`src/rtl/led_rotate_ctrl.sv`:
```
// Run/stop and direction control for the 16-bit LED rotator.
// Inputs are synchronized, debounced and one-pulsed, then drive a STOP/RUN/BOUNCE FSM.
module led_rotate_ctrl #(
  parameter int unsigned DEB_LEN = 4,
  parameter int unsigned SPAN    = 15
) (
  input  logic       my_clk,
  input  logic       rst,
  input  logic       btn_run,
  input  logic       btn_dir,
  input  logic       sw_bounce,
  output logic       en,
  output logic       dir,
  output logic [1:0] state,
  output logic [3:0] step_cnt
);

  localparam int unsigned CNT_W = 4;
  localparam logic [CNT_W-1:0] CNT_MAX = CNT_W'(SPAN - 1);

  typedef enum logic [1:0] {
    ST_STOP   = 2'b00,
    ST_RUN    = 2'b01,
    ST_BOUNCE = 2'b10
  } state_t;

  state_t cur, nxt;

  logic               run_s1, run_s2, dbtn_s1, dbtn_s2, sw_s1, sw_s2;
  logic [DEB_LEN-1:0] run_sh, dbtn_sh;
  logic               run_deb, run_deb_d, dbtn_deb, dbtn_deb_d;
  logic               run_pulse, dir_pulse;
  logic               en_nxt, dir_nxt;
  logic [CNT_W-1:0]   cnt_nxt;

  // Input conditioning: 2-FF sync, shift-register debounce, edge delay for one-pulse
  always_ff @(posedge my_clk or posedge rst) begin
    if (rst) begin
      run_s1     <= 1'b0;
      run_s2     <= 1'b0;
      dbtn_s1    <= 1'b0;
      dbtn_s2    <= 1'b0;
      sw_s1      <= 1'b0;
      sw_s2      <= 1'b0;
      run_sh     <= '0;
      dbtn_sh    <= '0;
      run_deb    <= 1'b0;
      run_deb_d  <= 1'b0;
      dbtn_deb   <= 1'b0;
      dbtn_deb_d <= 1'b0;
    end else begin
      run_s1     <= btn_run;
      run_s2     <= run_s1;
      dbtn_s1    <= btn_dir;
      dbtn_s2    <= dbtn_s1;
      sw_s1      <= sw_bounce;
      sw_s2      <= sw_s1;
      run_sh     <= (run_sh << 1) | DEB_LEN'(run_s2);
      dbtn_sh    <= (dbtn_sh << 1) | DEB_LEN'(dbtn_s2);
      if (&run_sh)       run_deb <= 1'b1;
      else if (~|run_sh) run_deb <= 1'b0;
      if (&dbtn_sh)       dbtn_deb <= 1'b1;
      else if (~|dbtn_sh) dbtn_deb <= 1'b0;
      run_deb_d  <= run_deb;
      dbtn_deb_d <= dbtn_deb;
    end
  end

  assign run_pulse = run_deb & ~run_deb_d;
  assign dir_pulse = dbtn_deb & ~dbtn_deb_d;

  // State and registered outputs
  always_ff @(posedge my_clk or posedge rst) begin
    if (rst) begin
      cur      <= ST_STOP;
      en       <= 1'b0;
      dir      <= 1'b0;
      step_cnt <= '0;
    end else begin
      cur      <= nxt;
      en       <= en_nxt;
      dir      <= dir_nxt;
      step_cnt <= cnt_nxt;
    end
  end

  // Next state; run_pulse wins over the switch
  always_comb begin
    nxt = cur;
    unique case (cur)
      ST_STOP:   if (run_pulse) nxt = sw_s2 ? ST_BOUNCE : ST_RUN;
      ST_RUN:    if (run_pulse) nxt = ST_STOP;
                 else if (sw_s2) nxt = ST_BOUNCE;
      ST_BOUNCE: if (run_pulse) nxt = ST_STOP;
                 else if (!sw_s2) nxt = ST_RUN;
      default:   nxt = ST_STOP;
    endcase
  end

  // Output next values, evaluated under the current (old) state
  always_comb begin
    en_nxt  = (nxt != ST_STOP);
    dir_nxt = dir;
    cnt_nxt = '0;
    if (cur == ST_BOUNCE) begin
      if (step_cnt == CNT_MAX) dir_nxt = ~dir;
      else                     cnt_nxt = CNT_W'(step_cnt + 4'd1);
    end else if (dir_pulse) begin
      dir_nxt = ~dir;
    end
    if (nxt != ST_BOUNCE) cnt_nxt = '0;
  end

  assign state = cur;

endmodule

```
`config.mk`:
```
export PLATFORM = ihp-sg13g2
export DESIGN_NAME = led_rotate_ctrl
export DESIGN_NICKNAME = d
export VERILOG_FILES = /design/src/rtl/led_rotate_ctrl.sv
export SDC_FILE = /design/constraint.sdc
export NUM_CORES = 1
export LEC_CHECK = 0
export ABC_CLOCK_PERIOD_IN_PS = 1000
export BUFFER_PORTS_ARGS = -buffer_cell sg13g2_buf_2
export CAP_MARGIN = 20
export CORE_MARGIN = 35
export CORE_UTILIZATION = 40
export DETAILED_ROUTE_END_ITERATION = 7
export GPL_ROUTABILITY_DRIVEN = 0
export GPL_TIMING_DRIVEN = 0
export SYNTH_ARGS = -nofsm -noshare
export SYNTH_HDL_FRONTEND = slang
export SYNTH_SLANG_ARGS = --single-unit
```
`constraint.sdc`:
```
create_clock -name my_clk -period 1 [get_ports my_clk]
set_input_delay 0.2 -clock my_clk [delete_from_list [all_inputs] [get_ports my_clk]]
set_output_delay 0.2 -clock my_clk [all_outputs]
set_load 0.02 [all_outputs]
```
==> results.sh, run 1 <==
export IMPL_whs_ns=0.0829
export IMPL_initial_core_util=0.431
export IMPL_max_slew_margin=0.912
export IMPL_cts_repair_resized=0
export IMPL_nNetsFinal=95
export IMPL_htreeDepth=2
export IMPL_drc_errors=0
export IMPL_clock_path_buffers=2
export IMPL_power_density_mw_per_mm2=1130
export IMPL_cp_cell_sequence="nand3b_1 -> a221oi_1 -> nor2b_1"
export IMPL_crit_path_start_kind="flip-flop"
export IMPL_critPathKind="flip-flop to flip-flop"
export IMPL_finClkSkew_ns=0.00162
export IMPL_synth_warnings=1
export IMPL_grt_pass1_vias=564
export IMPL_die_width_um=135
export IMPL_cp_top_family="simple AND/OR/NAND/NOR gates"
export IMPL_cp_required_ns=1.07
export IMPL_clock_fmax_mhz=1200
export IMPL_drtIter0Drc=26
export IMPL_grt_overflow=0
export IMPL_grt_max_degree=9
export IMPL_wire_per_inst_um=25.2
export IMPL_dr_total_vias=514
export IMPL_cts_root_buffer="buf_2"
export IMPL_slowest_delay_ns=0.24
export IMPL_ant_nets=0
export IMPL_synth_yosys_seq_area_share=0.754
export IMPL_insertion_delay_ns=0.19
export IMPL_cts_sinks=26
export IMPL_syn_area_mm2=0.00169
export IMPL_hp_class="input port to flip-flop"
export IMPL_syn_inst=66
export IMPL_grt_pass1_wl_um=3540
export IMPL_taps=0
export IMPL_dpl_hpwl_um=1710
export IMPL_power_leakage_nw=137
export IMPL_numCtsBuffers=5
export IMPL_status="complete, no violations"
export IMPL_hold_viol=0
export IMPL_core_mm2=0.00392
export IMPL_end_kind="flip-flop"
export IMPL_placed_cell_area_mm2=0.00183
export IMPL_path_buf_inv=0
export IMPL_syn2layout_area_growth_pct=11.9
export IMPL_cts_clk_slew_worst_paths_ns=0.07
export IMPL_fanout_violations=0
export IMPL_crit_slowest_cell="dfrbpq_1"
export IMPL_ys_seq_elements=26
export IMPL_yosysUniqueCellTypes=21
export IMPL_gr_usage_all_layers=0.0188
export IMPL_tightest_slew_ns=0.221
export IMPL_path_max_fanout=6
export IMPL_drt_total_wl_um=2270
export IMPL_fin_crit_sh=0.830
export IMPL_routed_via_density=5.71
export IMPL_cts_setup_buffers=0
export IMPL_antenna_found_initial=0
export IMPL_ios=13
export IMPL_syn_avg_cell_area_um2=25.6
export IMPL_fp_dieH_um=135
export IMPL_max_cap_viol_count=0
export IMPL_worst_ep_arrival_time_ns=0.90
export IMPL_setup_viol=0
export IMPL_cts_tree="done"
export IMPL_drive_gt1_frac=0.222
export IMPL_cts_hold_buf=0
export IMPL_max_vdd_ir_drop_uv=6910
export IMPL_num_fill_cells=213
export IMPL_rows=16
export IMPL_io_buffers=12
export IMPL_syn_nets=71
export IMPL_dieArea_mm2=0.0182
export IMPL_fin_area_mm2=0.00189
export IMPL_slew_violations=0
export IMPL_diodes=0
export IMPL_firstDrtPassIters=3
export IMPL_rsz0062_at_grt="false"
export IMPL_fin_crit_ns=0.830
flip-flops by register name (all words and copies together) (netlist names), 2 cells and up:
name and cells:
state 2, run_sh 4, dbtn_sh 4, step_cnt 4
area by class of cell:
type | count | area (um^2) | share of cell area
Sequential cell | 26 | 1270 | 0.674
Multi-Input combinational cell | 35 | 388 | 0.205
Timing Repair Buffer | 17 | 145 | 0.0768
Clock buffer | 5 | 45.4 | 0.0240
Inverter | 5 | 27.2 | 0.0144
Clock inverter | 2 | 10.9 | 0.00576
routing by layer:
layer,wire length (um),GRT usage
Metal2,990,0.0371
Metal3,1280,0.0378
Metal4,0,0
Metal5,0,0
power breakdown:
part	switching, W	internal (W)
clock	0.000195	0.000106
combinational	0.000126	0.000126
sequential	0.0000574	0.00152
cells in the final DEF, fill, tap and decap left out, types with 2 or more instances in the layout:
master | synthesis | routed
buf_2 | 0 | 17
nand3_1 | 2 | 2
nor2b_1 | 4 | 4
or3_1 | 2 | 2
nand3b_1 | 3 | 3
dfrbpq_1 | 26 | 26
inv_1 | 5 | 7
and2_1 | 3 | 3
nand2b_1 | 2 | 2
buf_1 | 0 | 5
a21oi_1 | 5 | 5
xor2_1 | 2 | 2
a221oi_1 | 2 | 2
through the flow:
| step | power (W) | TNS [ns] | worst slack [ns] | cells | utilization |
|---|---|---|---|---|---|
| floorplan | 0.00175 | 0 | 0.145 | 66 | - |
| CTS | 0.00216 | 0 | 0.173 | 90 | 0.482 |
| finish | 0.00213 | 0 | 0.170 | 90 | 0.482 |
| global placement | 0.00185 | -1.34 | -0.0536 | 78 | 0.459 |
| detailed placement | 0.00186 | 0 | 0.190 | 83 | 0.468 |
| global route | 0.00221 | 0 | 0.111 | 90 | 0.482 |
synth_stat cells:
cell type	count	area, um^2
nor2_1	1	7.26
dfrbpq_1	26	1270
nor2b_2	1	12.7
xor2_1	2	29.0
a221oi_1	2	29.0
and2_2	1	10.9
nor4_1	1	10.9
nand3_1	2	18.1
or3_1	2	25.4
nor3_1	1	9.07
inv_1	5	27.2
mux2_1	1	18.1
nor2b_1	4	36.3
a21oi_1	5	45.4
nand2b_1	2	18.1
nand3b_1	3	38.1
and4_2	1	16.3
xnor2_1	1	14.5
and2_1	3	27.2
nand2_1	1	7.26
or4_1	1	14.5
kinds of logic (layout without fill, tap and decap cells):
group | count (synthesis) | in the layout | share of synthesized area
buf+inv | 5 | 29 | 0.0161
mux | 1 | 1 | 0.0107
simple gates | 24 | 24 | 0.149
flops | 26 | 26 | 0.754
xor+xnor | 3 | 3 | 0.0258
compound gates | 7 | 7 | 0.0440
worst reg2reg max path, delay by kind of cell, from the launching register on:
family           cells  stage delay (ns)
AND/OR/NAND/NOR      2             0.30
AO/OA/AOI/OAI        1             0.17
flip-flops           1             0.24
final timing paths:
| kind | slack, ns | startpoint | cells after the start | endpoint |
|---|---|---|---|---|
| min in group asynchronous | 0.47 | rst | 4 | step_cnt[0] |
| setup reg to reg | 0.17 | state[0] | 3 | step_cnt[0] |
| max in group asynchronous | 0.40 | rst | 4 | run_deb_d |
| setup / recovery | 0.17 | state[0] | 3 | step_cnt[0] |
| hold reg to reg | 0.20 | sw_s1 | 0 | sw_s2 |
| hold / removal | 0.08 | sw_bounce | 1 | sw_s1 |
(Power assumes the default switching activity.)
==> run 2: changes to the inputs <==
ABC_CLOCK_PERIOD_IN_PS = 800   (was 1000)
clock period = 0.8 ns   (was 1 ns; I/O delays follow)
==> run 2 against run 1 <==
Compared with the run above: clock power increased by 27%; clock skew increased by 0.0020 ns; die area unchanged; critical path type unchanged; flip-flop and latch count unchanged; core utilization increased by 1.1 points; highest routed layer is now Metal4; largest power group unchanged.
==> results.sh, run 2 (synthesis results as in run 1) <==
export IMPL_status="complete, no violations"
export IMPL_cts_tree="done"
export IMPL_rsz0062_at_grt="true"
export IMPL_power_leakage_nw=133
export IMPL_slowest_delay_ns=0.23
export IMPL_syn2layout_area_growth_pct=14.4
export IMPL_dpl_hpwl_um=1730
export IMPL_metal4_usage=0
export IMPL_cts_root_buffer="buf_2"
export IMPL_finClkSkew_ns=0.00364
export IMPL_drive_gt1_frac=0.333
export IMPL_grt_pass1_vias=551
export IMPL_final_cell_mix="buf_2 (20), dfrbpq_1 (19), dfrbpq_2 (7), inv_1 (6)"
export IMPL_hold_viol=0
export IMPL_busiest_layer="Metal3"
export IMPL_firstDrtPassIters=4
export IMPL_comb_power_share=0.129
export IMPL_setup_viol=0
export IMPL_cts_hold_buf=0
export IMPL_cp_top_family="simple AND/OR/NAND/NOR gates"
export IMPL_grt_overflow=0
export IMPL_max_cap_viol_count=0
export IMPL_critPathKind="flip-flop to flip-flop"
export IMPL_crit_path_start_kind="flip-flop"
export IMPL_numCtsBuffers=5
export IMPL_end_kind="flip-flop"
export IMPL_hp_class="input port to flip-flop"
export IMPL_internal_power_w=0.00221
export IMPL_dr_total_vias=548
export IMPL_seq_power_share=0.729
export IMPL_p_sw_w=0.000491
export IMPL_rows=16
export IMPL_power_density_mw_per_mm2=1400
export IMPL_path_buf_inv=0
export IMPL_insertion_delay_ns=0.20
export IMPL_initial_core_util=0.431
export IMPL_p_sw_frac=0.182
export IMPL_max_vdd_ir_drop_uv=10300
export IMPL_grt_metal3_usage=0.0384
export IMPL_dieArea_mm2=0.0182
export IMPL_max_slew_margin=0.914
export IMPL_cp_required_ns=0.87
export IMPL_cp_cell_sequence="nand3b_1 -> a221oi_1 -> nor2b_1"
export IMPL_drt_total_wl_um=2390
export IMPL_slew_violations=0
export IMPL_grt_pass1_wl_um=3440
export IMPL_routed_via_density=5.89
export IMPL_worst_ep_arrival_time_ns=0.87
export IMPL_nNetsFinal=98
export IMPL_crit_slowest_cell="dfrbpq_2"
export IMPL_cts_clk_slew_worst_paths_ns=0.07
export IMPL_wire_per_inst_um=25.7
export IMPL_clock_power_share=0.142
export IMPL_clock_path_buffers=2
export IMPL_use_metal2=0.0327
export IMPL_diodes=0
export IMPL_fp_dieH_um=135
export IMPL_drtIter0Drc=30
export IMPL_die_width_um=135
export IMPL_place_ws_ns=-0.275
export IMPL_final_common_cell="buf_2"
export IMPL_fanout_violations=0
export IMPL_gr_usage_all_layers=0.0180
export IMPL_largestRegisters="dbtn_sh (4), run_sh (4), step_cnt (4)"
export IMPL_antenna_found_initial=0
export IMPL_tightest_slew_ns=0.216
export IMPL_fin_ws_ns=0.00108
export IMPL_core_mm2=0.00392
export IMPL_ios=13
export IMPL_ant_nets=0
export IMPL_fin_crit_ns=0.799
export IMPL_fin_crit_sh=0.999
export IMPL_taps=0
export IMPL_cts_sinks=26
export IMPL_grt_max_degree=9
export IMPL_htreeDepth=2
export IMPL_io_buffers=12
export IMPL_finish_utilization=0.493
export IMPL_path_max_fanout=6
export IMPL_clock_fmax_mhz=1250
export IMPL_drc_errors=0
run 2: worst reg2reg max path, delay by kind of cell (launching register included):
kind            cells  stage delay, ns
compound gates      1            0.18
simple gates        2            0.27
flops               1            0.23
run 2: metal layers:
layer,part of all wire,routed length [um]
Metal4,0.015,35
Metal3,0.55,1320
Metal2,0.43,1040
Metal5,0,0
run 2: layout make-up:
class	count	area [um^2]
clock buffer	5	45.4
clock inverter	2	10.9
fill	223	1990
inverter	5	29.0
multi-input combinational	35	388
sequential	26	1290
timing repair buffer	20	172
run 2: repair_timing:
| action | in CTS | in global routing |
|---|---|---|
| gates resized for setup | 4 | 5 |
| pin swaps | 1 | 1 |
| setup endpoints to repair | 10 | 11 |
| setup buffers | 1 | 3 |
run 2: final timing paths:
path,depth (start not counted),endpoint,from,slack (ns)
setup / recovery,3,step_cnt[0],state[1],0.001
hold / removal,1,sw_s1,sw_bounce,0.04
setup reg to reg,3,step_cnt[0],state[1],0.001
hold reg to reg,0,dbtn_sh[0],dbtn_s2,0.20
max in group asynchronous,5,dbtn_sh[1],rst,0.12
min in group asynchronous,3,step_cnt[3],rst,0.32
run 2: power by group through the flow:
stage / clock [W] / combinational (W) / sequential [W]
floorplan: 0 / 0.000160 / 0.00203
global placement: 0 / 0.000312 / 0.00199
detailed placement: 0 / 0.000321 / 0.00200
CTS: 0.000407 / 0.000328 / 0.00197
global route: 0.000449 / 0.000385 / 0.00198
finish: 0.000383 / 0.000348 / 0.00197
run 2: metrics by stage:
| step | power, W | setup TNS, ns | hold slack [ns] | cell area, um^2 | std cells |
|---|---|---|---|---|---|
| 2_1_floorplan | 0.00219 | 0 | 0.184 | 1690 | 66 |
| 4_1_cts | 0.00270 | 0 | 0.0317 | 1900 | 90 |
| 6_report | 0.00270 | 0 | 0.0450 | 1930 | 93 |
| 5_1_grt | 0.00281 | -0.0789 | 0.0156 | 1930 | 93 |
| 3_5_place_dp | 0.00232 | -2.48 | 0.184 | 1830 | 82 |
| 3_3_place_gp | 0.00231 | 0 | 0.184 | 1800 | 78 |
==> run 3: changes to the inputs <==
REMOVE_ABC_BUFFERS = 1   (was unset)
==> run 3 against run 2 <==
Compared with the run above: critical endpoint is now dir; hold slack lost 0.0029 ns; critical path depth grew 1; clock power is essentially flat; largest cell class unchanged; worst setup slack gained 0.013 ns; die area is the same; flip-flop and latch count is the same; wire length shrank 0.84%.
==> results.sh, run 3 (synthesis results as in run 1) <==
export IMPL_status="complete, no violations"
export IMPL_fin_crit_sh=0.983
export IMPL_largestRegisters="dbtn_sh (4), run_sh (4), step_cnt (4)"
export IMPL_endpoint="dir"
export IMPL_reg2reg_slack_ns=0.01
export IMPL_final_common_cell="dfrbpq_1"
export IMPL_grt_overflow=0
export IMPL_syn2layout_area_growth_pct=15.7
export IMPL_clock_path_buffers=2
export IMPL_ant_nets=0
export IMPL_r2r_end="dir"
export IMPL_fanout_violations=0
export IMPL_drt_total_wl_um=2370
export IMPL_fin_crit_ns=0.786
export IMPL_numCtsBuffers=5
export IMPL_max_cap_viol_count=0
export IMPL_final_cell_mix="dfrbpq_1 (20), buf_2 (18), buf_1 (11), inv_1 (7), dfrbpq_2 (6)"
export IMPL_drive_gt1_frac=0.278
export IMPL_seq_power_share=0.729
export IMPL_cp_required_ns=0.89
export IMPL_dpl_hpwl_um=1710
export IMPL_hold_viol=0
export IMPL_fp_dieH_um=135
export IMPL_drc_errors=0
export IMPL_ios=13
export IMPL_p_sw_frac=0.180
export IMPL_core_mm2=0.00392
export IMPL_comb_power_share=0.130
export IMPL_drtIter0Drc=29
export IMPL_max_slew_margin=0.911
export IMPL_clock_fmax_mhz=1270
export IMPL_setup_worst_path_start="state[0]"
export IMPL_antenna_found_initial=0
export IMPL_power_leakage_nw=133
export IMPL_io_buffers=12
export IMPL_fin_ws_ns=0.0138
export IMPL_path_max_fanout=4
export IMPL_gr_usage_all_layers=0.0190
export IMPL_p_sw_w=0.000486
export IMPL_rr_startpoint="state[0]"
export IMPL_crit_path_start_kind="flip-flop"
export IMPL_cts_tree="done"
export IMPL_nNetsFinal=102
export IMPL_crit_slowest_cell="dfrbpq_2"
export IMPL_worst_ep_arrival_time_ns=0.87
export IMPL_clock_power_share=0.141
export IMPL_die_width_um=135
export IMPL_cts_root_buffer="buf_2"
export IMPL_critPathKind="flip-flop to flip-flop"
export IMPL_initial_core_util=0.431
export IMPL_end_kind="flip-flop"
export IMPL_r2r_cells=4
export IMPL_htreeDepth=2
export IMPL_path_depth=4
export IMPL_hp_class="input port to flip-flop"
export IMPL_rsz0062_at_grt="true"
export IMPL_insertion_delay_ns=0.19
export IMPL_diodes=0
export IMPL_grt_pass1_vias=578
export IMPL_grt_max_degree=9
export IMPL_max_vdd_ir_drop_uv=7460
export IMPL_dieArea_mm2=0.0182
export IMPL_cts_hold_buf=0
export IMPL_cts_clk_slew_worst_paths_ns=0.07
export IMPL_place_ws_ns=0.0120
export IMPL_wire_per_inst_um=24.5
export IMPL_routed_via_density=5.65
export IMPL_slew_violations=0
export IMPL_dr_total_vias=548
export IMPL_internal_power_w=0.00221
export IMPL_slowest_delay_ns=0.21
export IMPL_rows=16
export IMPL_power_density_mw_per_mm2=1380
export IMPL_firstDrtPassIters=4
export IMPL_cp_top_family="simple AND/OR/NAND/NOR gates"
export IMPL_whs_ns=0.0421
export IMPL_cts_sinks=26
export IMPL_finClkSkew_ns=0.00202
export IMPL_grt_pass1_wl_um=3590
export IMPL_cp_cell_sequence="buf_1 -> nor2b_1 -> and4_2 -> or4_1"
export IMPL_setup_viol=0
export IMPL_taps=0
export IMPL_path_buf_inv=1
export IMPL_tightest_slew_ns=0.224
-- run 3: cell types whose count changed in the layout (fill, tap and decap cells not counted) --
cell      before  now
dfrbpq_1      19   20
inv_1          6    7
buf_2         20   18
buf_1          5   11
dfrbpq_2       7    6
inv_2          1    0
-- run 3: timing repair --
action,in CTS,in global routing
pin swaps,1,1
setup buffers,4,3
resized for setup,4,3
endpoints found under the setup margin,2,5
-- run 3: final cells by class --
type,count,area (um^2)
fill,216,1970
sequential,26,1280
multi-input combinational,35,388
inverter,5,27.2
timing repair buffer,24,198
clock buffer,5,45.4
clock inverter,2,10.9
-- run 3: worst min-delay path by stage --
stage / from / end / slack [ns] / cells past startpoint
2_1_floorplan: dbtn_s1 / dbtn_s2 / 0.18 / 0
3_3_place_gp: sw_s1 / sw_s2 / 0.18 / 0
3_5_place_dp: sw_s1 / sw_s2 / 0.18 / 0
4_1_cts: sw_bounce / sw_s1 / 0.03 / 1
5_1_grt: sw_bounce / sw_s1 / 0.01 / 1
6_report: sw_bounce / sw_s1 / 0.04 / 1
-- run 3: worst reg2reg max path: stages (launching register included) --
cell      delay (ns)
dfrbpq_2        0.21
buf_1           0.08
nor2b_1         0.11
and4_2          0.20
or4_1           0.07
-- run 3: per-stage QoR --
| stage | power, W | instance area [um^2] | std cells | TNS (ns) | utilization |
|---|---|---|---|---|---|
| after floorplan | 0.00219 | 1690 | 66 | -0.389 | - |
| after global placement | 0.00231 | 1800 | 78 | -5.50 | 0.459 |
| after detailed placement | 0.00232 | 1830 | 83 | 0 | 0.468 |
| after CTS | 0.00270 | 1930 | 94 | 0 | 0.492 |
| after global routing | 0.00280 | 1950 | 97 | -0.135 | 0.499 |
| final | 0.00270 | 1950 | 97 | 0 | 0.499 |
-- run 3: power by group through the flow --
stage                     registers, W  clock network, W  logic [W]
after CTS                      0.00197          0.000399   0.000331
after global placement         0.00199                 0   0.000312
after detailed placement       0.00200                 0   0.000323
after global routing           0.00198          0.000445   0.000383
final                          0.00197          0.000380   0.000350
after floorplan                0.00203                 0   0.000160
-- run 3: layer usage --
layer / wire length [um] / part of all wire / vias up / GRT usage
Metal1: - / - / 307 / -
Metal5: 0 / 0 / - / 0
Metal4: 11 / 0.0046 / 0 / 0
Metal3: 1290 / 0.54 / 2 / 0.0378
Metal2: 1070 / 0.45 / 239 / 0.0381
